<file path="config.mk">
export PLATFORM = ihp-sg13g2
export DESIGN_NAME = interface_tx
export DESIGN_NICKNAME = d
export VERILOG_FILES = /design/src/rtl/interface_tx_pkg.sv /design/src/rtl/interface_tx.sv
export SDC_FILE = /design/constraint.sdc
export NUM_CORES = 1
export LEC_CHECK = 0
export BUFFER_PORTS_ARGS = -buffer_cell sg13g2_buf_2
export CAP_MARGIN = 0
export CORE_AREA = 18 18 81 84
export CTS_CLUSTER_SIZE = 8
export DETAILED_ROUTE_END_ITERATION = 8
export DIE_AREA = 0 0 99 102
export SETUP_SLACK_MARGIN = 0.3
export SLEW_MARGIN = 25
export SYNTH_ARGS = -nofsm -noshare
export SYNTH_HDL_FRONTEND = slang
export SYNTH_SLANG_ARGS = --single-unit
</file>
<file path="constraint.sdc">
create_clock -name i_clk -period 0.95 [get_ports i_clk]
set_input_delay 0.0475 -clock i_clk [delete_from_list [all_inputs] [get_ports i_clk]]
set_output_delay 0.0475 -clock i_clk [all_outputs]
set_load 0.005 [all_outputs]
</file>
<file path="src/rtl/interface_tx_pkg.sv">
// ----------------------------------------------------------------------------
// interface_tx_pkg
// Shared definitions for the ALU-to-UART response path: state encoding,
// status byte bit positions and frame lengths. The frame lengths and status
// bit positions are shared with the receive-side byte definitions.
// ----------------------------------------------------------------------------
package interface_tx_pkg;

    localparam int DATA_W = 8;

    // State encoding
    localparam logic [1:0] IDLE      = 2'b00;
    localparam logic [1:0] SEND      = 2'b01;
    localparam logic [1:0] WAIT_DONE = 2'b10;
    localparam logic [1:0] DONE      = 2'b11;

    typedef enum logic [1:0] {
        ST_IDLE      = IDLE,
        ST_SEND      = SEND,
        ST_WAIT_DONE = WAIT_DONE,
        ST_DONE      = DONE
    } tx_state_t;

    // Status byte layout
    localparam int STATUS_CARRY_BIT = 0;
    localparam int STATUS_ZERO_BIT  = 1;

    // Frame lengths in bytes
    localparam int FRAME_LEN_RESULT = 1;
    localparam int FRAME_LEN_STATUS = 2;

    function automatic logic [DATA_W-1:0] pack_status(input logic carry,
                                                      input logic zero);
        logic [DATA_W-1:0] s;
        s = '0;
        s[STATUS_CARRY_BIT] = carry;
        s[STATUS_ZERO_BIT]  = zero;
        return s;
    endfunction

endpackage

</file>
<file path="src/rtl/interface_tx.sv">
// ----------------------------------------------------------------------------
// interface_tx
// Captures the ALU result and flags on completion and serialises a response
// frame (result byte, optionally followed by a status byte) to the UART
// transmitter using its start/busy/done handshake.
//
// Ports
//   i_clk               system clock, rising edge
//   i_reset             asynchronous active-low reset
//   i_alu_result        ALU result, valid with i_alu_result_ready
//   i_alu_carry         ALU carry flag
//   i_alu_zero          ALU zero flag
//   i_alu_result_ready  one-cycle pulse: result and flags valid
//   i_tx_busy           UART transmitter shifting a byte
//   i_tx_done           one-cycle pulse: UART finished current byte
//   o_tx_data           byte presented to the UART (registered)
//   o_tx_start          one-cycle request to send o_tx_data
//   o_busy              frame in progress
//   o_frame_done        one-cycle pulse after the last byte completes
//   o_overrun           sticky: result arrived while a frame was in progress
//
// state     | meaning
// ----------+-------------------------------------------------------------
// IDLE      | waiting for an ALU result
// SEND      | o_tx_data loaded; issue start as soon as the UART is not busy
// WAIT_DONE | byte handed to the UART; waiting for its done pulse
// DONE      | frame complete; o_frame_done pulses for this one cycle
// ----------------------------------------------------------------------------
module interface_tx
    import interface_tx_pkg::*;
#(
    parameter int DATA_WIDTH  = DATA_W,
    parameter bit SEND_STATUS = 1'b1
) (
    input  logic                  i_clk,
    input  logic                  i_reset,
    input  logic [DATA_WIDTH-1:0] i_alu_result,
    input  logic                  i_alu_carry,
    input  logic                  i_alu_zero,
    input  logic                  i_alu_result_ready,
    input  logic                  i_tx_busy,
    input  logic                  i_tx_done,
    output logic [DATA_WIDTH-1:0] o_tx_data,
    output logic                  o_tx_start,
    output logic                  o_busy,
    output logic                  o_frame_done,
    output logic                  o_overrun
);

    localparam int FRAME_LEN = SEND_STATUS ? FRAME_LEN_STATUS : FRAME_LEN_RESULT;

    tx_state_t             state_q, state_d;
    logic                  byte_idx_q, byte_idx_d;
    logic [DATA_WIDTH-1:0] status_q, status_d;
    logic [DATA_WIDTH-1:0] tx_data_q, tx_data_d;
    logic                  overrun_q, overrun_d;
    logic                  last_byte;

    // The result byte goes straight into the tx data register, which holds it
    // for the whole first byte; only the status byte needs a separate latch.
    assign last_byte = (int'(byte_idx_q) == FRAME_LEN - 1);

    always_ff @(posedge i_clk or negedge i_reset) begin
        if (!i_reset) begin
            state_q    <= ST_IDLE;
            byte_idx_q <= 1'b0;
            status_q   <= '0;
            tx_data_q  <= '0;
            overrun_q  <= 1'b0;
        end else begin
            state_q    <= state_d;
            byte_idx_q <= byte_idx_d;
            status_q   <= status_d;
            tx_data_q  <= tx_data_d;
            overrun_q  <= overrun_d;
        end
    end

    always_comb begin
        state_d      = state_q;
        byte_idx_d   = byte_idx_q;
        status_d     = status_q;
        tx_data_d    = tx_data_q;
        o_tx_start   = 1'b0;
        o_frame_done = 1'b0;

        // DONE still counts as busy, so a result arriving on the way back to
        // IDLE is dropped and flagged rather than starting a new frame.
        overrun_d = overrun_q | (i_alu_result_ready && (state_q != ST_IDLE));

        unique case (state_q)
            ST_IDLE: begin
                if (i_alu_result_ready) begin
                    tx_data_d  = i_alu_result;
                    status_d   = pack_status(i_alu_carry, i_alu_zero);
                    byte_idx_d = 1'b0;
                    state_d    = ST_SEND;
                end
            end
            ST_SEND: begin
                if (!i_tx_busy) begin
                    o_tx_start = 1'b1;
                    state_d    = ST_WAIT_DONE;
                end
            end
            ST_WAIT_DONE: begin
                // done wins over a simultaneous busy
                if (i_tx_done) begin
                    if (!last_byte) begin
                        byte_idx_d = 1'b1;
                        tx_data_d  = status_q;
                        state_d    = ST_SEND;
                    end else begin
                        state_d = ST_DONE;
                    end
                end
            end
            ST_DONE: begin
                o_frame_done = 1'b1;
                state_d      = ST_IDLE;
            end
            default: state_d = ST_IDLE;
        endcase
    end

    assign o_tx_data = tx_data_q;
    assign o_busy    = (state_q != ST_IDLE);
    assign o_overrun = overrun_q;

endmodule

</file>
==> results.sh, run 1 <==
export IMPL_status="complete, no violations"
export IMPL_reg2regPathDepth=4
export IMPL_die_w_microns=99
export IMPL_final_seq_area_sq_um=689
export IMPL_setup_viol=0
export IMPL_critPathArrivalTime_ns=0.83
export IMPL_drt_iter0_markers=14
export IMPL_ys_ff_latch=14
export IMPL_slowest_stage="dfrbpq_2"
export IMPL_grt_max_degree=9
export IMPL_synthXorXnorAreaFrac=0
export IMPL_min_period_over_period=0.808
export IMPL_grt_pass1_vias=612
export IMPL_yosysUniqueCellTypes=16
export IMPL_wl_metal2_mm=1.38
export IMPL_rows=17
export IMPL_ys_seq_area_frac=0.596
export IMPL_slowest_delay_ns=0.22
export IMPL_min_path_cells=3
export IMPL_place_congestion=0.466
export IMPL_taps=0
export IMPL_rsz0062_at_grt="true"
export IMPL_critPathRequiredTime_ns=1.01
export IMPL_p_leak_uw=0.158
export IMPL_syn_to_final_growth_pct=40.4
export IMPL_min_period_ns=0.767
export IMPL_finish_net_count=115
export IMPL_wl_metal3_microns=979
export IMPL_place_inst=83
export IMPL_die_y_microns=102
export IMPL_cts_root_buf="buf_2"
export IMPL_clock_skew_ns=0.00383
export IMPL_fin_setup_tns_ns=0
export IMPL_dp_hpwl_mm=1.86
export IMPL_synth_warning_count=1
export IMPL_synth_main_ff_cell="dfrbpq_1"
export IMPL_irDropWorstVdd_uv=6760
export IMPL_synth_simple_gate_area_frac=0.167
export IMPL_final_hold_viol_count=0
export IMPL_vias=520
export IMPL_p_per_area_nw_per_um2=1430
export IMPL_worstSetupPathType="reg -> reg"
export IMPL_cts_htree_levels=1
export IMPL_yosys_area_top_type="dfrbpq_1"
export IMPL_drt_wl_total_mm=2.36
export IMPL_clk_latency_ns=0.17
export IMPL_drv_fanout=0
export IMPL_synth_top_area_frac=0.596
export IMPL_synth_area_top_cells="dfrbpq_1, mux2_1, a21o_1, and3_1, a21oi_1"
export IMPL_design_area_sq_um=1610
export IMPL_core_area_sq_um=4010
export IMPL_slew_viol_final=0
export IMPL_cts_buffer_depth=2
export IMPL_yosysMostFrequentCell="dfrbpq_1"
export IMPL_startpoint_type="register"
export IMPL_fillers=261
export IMPL_antenna_cells=0
export IMPL_holdCritPathClass="in -> reg"
export IMPL_drive_above_1_share=0.459
export IMPL_end_kind="register"
export IMPL_fmax_mhz=1300
export IMPL_initial_core_util=0.287
export IMPL_multi_input_area_sq_um=466
export IMPL_wl_per_cell_microns=24.1
export IMPL_place_area_sq_um=1410
export IMPL_clk_pin_slew_ns=0.08
export IMPL_power_total_uw=2320
export IMPL_grt_total_usage=0.0338
export IMPL_cts_buffers=3
export IMPL_grt_pass1_wl_mm=3.69
export IMPL_syn_instance_count=54
export IMPL_cts_tree="built"
export IMPL_clock_sinks=14
export IMPL_synth_net_count=69
export IMPL_relSlewSlack=0.954
export IMPL_numPortBuffers=26
export IMPL_synth_mux_area_frac=0.0946
export IMPL_fin_util=0.403
export IMPL_maxCapViolations=0
export IMPL_synth_area_sq_um=1150
export IMPL_gr_total_overflow=0
export IMPL_path_cells="and2_1, a22oi_1, buf_2, mux2_1"
export IMPL_cp_max_fo=5
export IMPL_vias_per_cell=5.31
export IMPL_final_antenna_net_count=0
export IMPL_io_pins=27
export IMPL_drc_errors=0
export IMPL_worst_pin_slew_ns=0.115
export IMPL_synth_compound_gate_area_share=0.118
export IMPL_synth_comb_area_leader="simple AND/OR/NAND/NOR gates"
export IMPL_ys_top_cells_by_count="dfrbpq_1, a21o_1, and3_1, mux2_1, a21oi_1"
export IMPL_dieArea_sq_um=10100
export IMPL_grt_antenna_before_repair=0
export IMPL_fin_cells=98
export IMPL_dr_pass1_iters=4
export IMPL_metal4_length_microns=2
export IMPL_synth_area_per_cell_sq_um=21.3
[layout make-up]
cell class,count,area share
Clock buffer,3,0.0169
Inverter,2,0.0101
Timing Repair Buffer,42,0.257
Sequential cell,14,0.427
Multi-Input combinational cell,37,0.289
[cell families (layout without fill, tap and decap cells)]
kind of cell	count (synthesis)	count (layout)
multiplexers	6	6
AND/OR/NAND/NOR	19	19
flip-flops	14	14
buffers and inverters	3	47
AO/OA/AOI/OAI	12	12
[per-stage QoR]
| stage | hold slack (ns) | setup WS (ns) |
|---|---|---|
| floorplan | 0.126 | 0.207 |
| global placement | 0.241 | 0.149 |
| detailed placement | 0.238 | 0.109 |
| CTS | 0.0528 | 0.174 |
| global route | 0.0571 | 0.118 |
| finish | 0.0663 | 0.183 |
[metal layers]
metal,track usage,vias to the layer above,part of all wire
Metal3,0.0550,2,0.42
Metal4,0,0,0.00085
Metal1,-,292,-
Metal5,0,-,0
Metal2,0.0827,226,0.58
[cells in the final DEF, fill, tap and decap left out]
cell type / synthesis / layout
inv_4: 0 / 1
nand2b_2: 0 / 1
nand2_2: 0 / 1
mux2_1: 6 / 6
nor2_1: 2 / 2
buf_1: 0 / 9
buf_2: 0 / 34
nor2b_2: 1 / 1
and3_1: 6 / 6
dfrbpq_2: 0 / 2
a21o_1: 7 / 7
dfrbpq_1: 14 / 12
nand2b_1: 3 / 2
inv_1: 1 / 1
a21oi_1: 4 / 3
nor3_2: 0 / 2
and2_1: 2 / 2
a22oi_1: 1 / 1
a21oi_2: 0 / 1
buf_16: 0 / 1
buf_8: 0 / 1
or2_1: 2 / 2
[final timing paths]
check / from / to / slack [ns]
max: state_q[1] / o_tx_data[0] / 0.18
min: i_tx_busy / state_q[0] / 0.07
max reg2reg: state_q[1] / o_tx_data[0] / 0.18
min reg2reg: o_overrun / o_overrun / 0.29
max in group asynchronous: i_reset / o_overrun / 0.64
min in group asynchronous: i_reset / o_tx_data[7] / 0.13
[registers in the layout, summed over array words and instances, names as in the netlist]
| signal | cells |
|---|---|
| status_q | 2 |
| o_tx_data | 8 |
| o_overrun | 1 |
| byte_idx_q | 1 |
| state_q | 2 |
[repair_timing]
action / in CTS / in global routing
pin swaps: 3 / 2
endpoints found under the hold margin: 0 / 0
setup endpoints to repair: 16 / 17
resized for setup: 7 / 7
setup buffers: 8 / 4
hold buffers: 0 / 0
[report_power, final]
part / internal [uW] / switching, uW / total [uW]
registers: 1150 / 102 / 1250
logic: 558 / 336 / 895
clock network: 63.6 / 111 / 175
total: 1770 / 549 / 2320
[worst max-delay path, delay by kind of cell (launching register included)]
family	cells	cell delay, ns
AO/OA/AOI/OAI	1	0.09
AND/OR/NAND/NOR	1	0.08
multiplexers	1	0.15
flip-flops	1	0.22
buffers and inverters	1	0.11
Power figures use the tool's default switching activity.
==> run 2: changes to the inputs <==
- ABC_AREA: unset -> 1
- clock period: 0.95 -> 0.8 ns (I/O delays scaled with it)
==> results.sh, run 2 <==
export IMPL_status="complete, no violations"
export IMPL_setup_viol=0
export IMPL_cts_tree="built"
export IMPL_taps=0
export IMPL_holdBufCountCts=0
export IMPL_clock_skew_ns=0.0115
export IMPL_final_cell_mix="buf_2, nand2_1, buf_1"
export IMPL_worstSetupPathType="reg -> reg"
export IMPL_largest_register_ffs=8
export IMPL_fmax_mhz=1260
export IMPL_io_pins=27
export IMPL_syn_to_final_growth_pct=40.5
export IMPL_end_kind="register"
export IMPL_place_congestion=0.490
export IMPL_wl_metal2_mm=1.63
export IMPL_cts_root_buf="buf_2"
export IMPL_place_inst=104
export IMPL_yosysUniqueCellTypes=13
export IMPL_cts_buffers=3
export IMPL_min_period_over_period=0.992
export IMPL_worst_pin_slew_ns=0.137
export IMPL_drt_wl_total_mm=2.54
export IMPL_clk_pin_slew_ns=0.09
export IMPL_p_per_area_nw_per_um2=1620
export IMPL_synth_main_ff_cell="dfrbpq_1"
export IMPL_numPortBuffers=26
export IMPL_critPathArrivalTime_ns=0.86
export IMPL_slowest_stage="dfrbpq_2"
export IMPL_final_hold_viol_count=0
export IMPL_clk_latency_ns=0.18
export IMPL_vias_per_cell=4.92
export IMPL_wl_metal3_microns=892
export IMPL_grt_max_degree=9
export IMPL_cts_htree_levels=1
export IMPL_vias=590
export IMPL_drv_fanout=0
export IMPL_drive_above_1_share=0.433
export IMPL_antenna_cells=0
export IMPL_final_antenna_net_count=0
export IMPL_synth_area_sq_um=1170
export IMPL_die_w_microns=99
export IMPL_gr_total_overflow=0
export IMPL_metal4_length_microns=21
export IMPL_p_leak_uw=0.153
export IMPL_final_common_cell="buf_2"
export IMPL_syn_instance_count=73
export IMPL_fillers=277
export IMPL_grt_pass1_wl_mm=3.82
export IMPL_synth_area_per_cell_sq_um=16.0
export IMPL_drc_errors=0
export IMPL_wl_per_cell_microns=21.2
export IMPL_dieArea_sq_um=10100
export IMPL_synth_top_area_frac=0.586
export IMPL_yosys_area_top_type="dfrbpq_1"
export IMPL_finish_net_count=136
export IMPL_holdWs_ns=0.00911
export IMPL_slew_viol_final=0
export IMPL_critPathRequiredTime_ns=0.86
export IMPL_cts_buffer_depth=2
export IMPL_clock_sinks=14
export IMPL_dr_max_layer_used="Metal4"
export IMPL_min_period_ns=0.793
export IMPL_maxCapViolations=0
export IMPL_drt_iter0_markers=21
export IMPL_ys_ff_latch=14
export IMPL_synth_area_top_cells="dfrbpq_1, nand2_1, nand3_1, mux2_1, nand2_2"
export IMPL_core_area_sq_um=4010
export IMPL_irDropWorstVdd_uv=7760
export IMPL_dp_hpwl_mm=1.93
export IMPL_fin_cells=120
export IMPL_initial_core_util=0.292
export IMPL_startpoint_type="register"
export IMPL_rows=17
export IMPL_yosysMostFrequentCell="nand2_1"
export IMPL_rsz0062_at_grt="true"
export IMPL_cp_max_fo=7
export IMPL_die_y_microns=102
export IMPL_grt_antenna_before_repair=0
export IMPL_grt_pass1_vias=606
export IMPL_dr_pass1_iters=4
export IMPL_path_cells="nor2_2, nand2_2, buf_1, buf_2, mux2_1"
export IMPL_relSlewSlack=0.945
export IMPL_synth_warning_count=1
export IMPL_grt_total_usage=0.0365
export IMPL_ys_seq_area_frac=0.586
export IMPL_ys_top_cells_by_count="nand2_1, dfrbpq_1, nand3_1"
export IMPL_synth_net_count=88
export IMPL_holdCritPathClass="in -> reg"
export IMPL_slowest_delay_ns=0.24
## run 2: cell types whose count changed after synthesis, moves of 2 or more
cell      before  now
nand2_1        1   32
or2_1          2    0
mux2_1         6    2
nand2b_1       3    1
a21oi_1        4    0
and2_1         2    0
nand2_2        0    3
nand3_1        0    7
inv_1          1    5
and3_1         6    0
a21o_1         7    1
## run 2: worst paths after layout
path	startpoint	end	slack, ns	cells after the start
setup / recovery	state_q[1]	status_q[1]	0.007	5
hold / removal	i_alu_result[7]	o_tx_data[7]	0.009	3
setup reg to reg	state_q[1]	status_q[1]	0.007	5
hold reg to reg	o_tx_data[7]	o_tx_data[7]	0.30	2
max in group asynchronous	i_reset	status_q[0]	0.50	2
min in group asynchronous	i_reset	o_tx_data[3]	0.09	1
## run 2: metal layers
| metal | track usage | vias to the layer above |
|---|---|---|
| Metal4 | 0 | 0 |
| Metal3 | 0.0472 | 10 |
| Metal1 | - | 337 |
| Metal2 | 0.105 | 243 |
| Metal5 | 0 | - |
## run 2: cell type report
type                    instances  area (sq um)  area share
clock buffers                   4          34.5      0.0210
inverters                       6          45.4      0.0276
multi-input cells              53           472       0.287
flip-flops and latches         14           697       0.424
repair buffers                 43           396       0.241
## run 2: kinds of logic (layout without fill, tap and decap cells)
| kind of cell | Yosys count | after routing | share of synthesized area |
|---|---|---|---|
| AO/OA/AOI/OAI | 2 | 2 | 0.0186 |
| buffers and inverters | 6 | 53 | 0.0326 |
| flip-flops | 14 | 14 | 0.586 |
| multiplexers | 2 | 2 | 0.0310 |
| AND/OR/NAND/NOR | 49 | 49 | 0.332 |
## run 2: power by group
part           total (uW)  switching [uW]  internal (uW)
clock network         233             143           89.5
logic                 943             451            492
registers            1490             123           1370
total                2670             717           1950
## run 2: through the flow
| step | utilization | cell area (sq um) | TNS, ns | total power (uW) | setup WS, ns |
|---|---|---|---|---|---|
| after CTS | 0.390 | 1570 | 0 | 2550 | 0.0223 |
| final | 0.410 | 1640 | 0 | 2670 | 0.00660 |
| after global routing | 0.410 | 1640 | -0.348 | 2840 | -0.0569 |
| after global placement | 0.361 | 1450 | 0 | 2190 | 0.0293 |
| after detailed placement | 0.361 | 1450 | 0 | 2220 | 0.00667 |
| after floorplan | - | 1170 | 0 | 1870 | 0.0717 |
## run 2: critical path, delay by kind of cell, from the launching register on
| kind | cells | cell delay (ns) |
|---|---|---|
| muxes | 1 | 0.13 |
| DFF | 1 | 0.24 |
| and+or+nand+nor | 2 | 0.15 |
| buffers and inverters | 2 | 0.17 |
## run 2: repair_timing
action,in CTS,in global routing
resized for setup,5,13
setup buffers,8,4
endpoints found under the setup margin,26,26
pin swaps,3,4
==> run 3: changes to the inputs <==
- ABC_AREA: 1 -> unset
- TNS_END_PERCENT: unset -> 10
==> results.sh, run 3 (same netlist as run 1, synthesis figures left out) <==
export IMPL_rows=17
export IMPL_die_w_microns=99
export IMPL_antenna_cells=0
export IMPL_drc_errors=0
export IMPL_final_hold_viol_count=0
export IMPL_status="complete, no violations"
export IMPL_critPathArrivalTime_ns=0.86
export IMPL_vias_per_cell=5.61
export IMPL_grt_pass1_wl_mm=3.77
export IMPL_cts_htree_levels=1
export IMPL_drt_wl_total_mm=2.37
export IMPL_cts_buffer_depth=2
export IMPL_dieArea_sq_um=10100
export IMPL_p_per_area_nw_per_um2=1700
export IMPL_die_y_microns=102
export IMPL_vias=516
export IMPL_p_leak_uw=0.163
export IMPL_grt_pass1_vias=554
export IMPL_clock_skew_ns=0.00402
export IMPL_final_cell_mix="buf_2, dfrbpq_2, a21o_1"
export IMPL_cts_buffers=3
export IMPL_grt_max_degree=9
export IMPL_gr_total_overflow=0
export IMPL_clk_pin_slew_ns=0.08
export IMPL_holdBufCountCts=0
export IMPL_finish_net_count=108
export IMPL_fmax_mhz=1260
export IMPL_clock_sinks=14
export IMPL_setup_viol=0
export IMPL_rsz0062_at_grt="true"
export IMPL_worstSetupPathType="reg -> reg"
export IMPL_grt_antenna_before_repair=0
export IMPL_final_common_cell="buf_2"
export IMPL_place_area_sq_um=1450
export IMPL_initial_core_util=0.287
export IMPL_worst_pin_slew_ns=0.116
export IMPL_rrSetupSlack_ns=0.009
export IMPL_io_pins=27
export IMPL_drive_above_1_share=0.489
export IMPL_numPortBuffers=26
export IMPL_largest_register_ffs=8
export IMPL_taps=0
export IMPL_grt_total_usage=0.0345
export IMPL_fin_setup_tns_ns=0
export IMPL_irDropWorstVdd_uv=8000
export IMPL_wl_per_cell_microns=25.8
export IMPL_drv_fanout=0
export IMPL_maxCapViolations=0
export IMPL_clk_latency_ns=0.18
export IMPL_final_antenna_net_count=0
export IMPL_cts_root_buf="buf_2"
export IMPL_holdCritPathClass="in -> reg"
export IMPL_dr_pass1_iters=4
export IMPL_min_period_ns=0.791
export IMPL_dp_hpwl_mm=2.00
export IMPL_slew_viol_final=0
export IMPL_design_area_sq_um=1540
export IMPL_cp_max_fo=8
export IMPL_relSlewSlack=0.954
export IMPL_core_area_sq_um=4010
export IMPL_startpoint_type="register"
export IMPL_drt_iter0_markers=19
export IMPL_min_period_over_period=0.989
export IMPL_end_kind="register"
export IMPL_cts_tree="built"
export IMPL_place_congestion=0.452
export IMPL_syn_to_final_growth_pct=33.6
export IMPL_critPathRequiredTime_ns=0.87
[run 3: cell count changes in the layout (fill, tap and decap cells not counted), sizes merged, moves of 6 or more]
cell,delta
nand2,-34
and3,+6
buf,-8
nand3,-7
a21o,+6
[run 3: critical path, stage by stage (launching register included)]
cell and delay [ns]:
dfrbpq_2 0.23, and2_1 0.08, a22oi_1 0.11, buf_8 0.11
mux2_1 0.15
[run 3: path summary, 6_finish.rpt]
| path | from | endpoint | cells after the start |
|---|---|---|---|
| max in group asynchronous | i_reset | o_tx_data[7] | 2 |
| worst min register to register | o_overrun | o_overrun | 1 |
| worst max register to register | state_q[1] | o_tx_data[1] | 4 |
| min in group asynchronous | i_reset | status_q[1] | 1 |
| worst min-delay path | i_tx_busy | state_q[0] | 3 |
| worst max-delay path | state_q[1] | o_tx_data[1] | 4 |
[run 3: layout make-up]
cell class | instances | area [sq um]
clock buffer | 4 | 34.5
fill | 261 | 2470
inverter | 2 | 16.3
multi-input combinational | 37 | 448
sequential | 14 | 700
timing repair buffer | 35 | 337
[run 3: through the flow]
stage	worst slack (ns)	utilization	hold slack, ns	power [uW]	std cells
6_report	0.00863	0.383	0.0491	2620	92
5_1_grt	-0.0273	0.383	0.0356	2780	92
4_1_cts	0.0163	0.378	0.0504	2610	91
3_5_place_dp	0.0284	0.362	0.238	2350	86
3_3_place_gp	0.0464	0.362	0.235	2320	86
2_1_floorplan	0.0558	-	0.111	1950	54
[run 3: report_power, final]
group          total, uW  switching, uW  internal (uW)
clock                229            139           89.5
sequential          1510            127           1390
combinational        877            345            532
[run 3: timing repair]
item | CTS | global route
endpoints found under the setup margin | 26 | 26
cloned | 0 | 0
setup buffers | 1 | 1
gates resized for setup | 3 | 7
pin swaps | 2 | 7
[run 3: metal layers]
| metal | routed length [microns] | vias up | GRT usage |
|---|---|---|---|
| Metal5 | 0 | - | 0 |
| Metal3 | 1010 | 2 | 0.0509 |
| Metal1 | - | 276 | - |
| Metal2 | 1360 | 238 | 0.0912 |
| Metal4 | 4 | 0 | 0 |
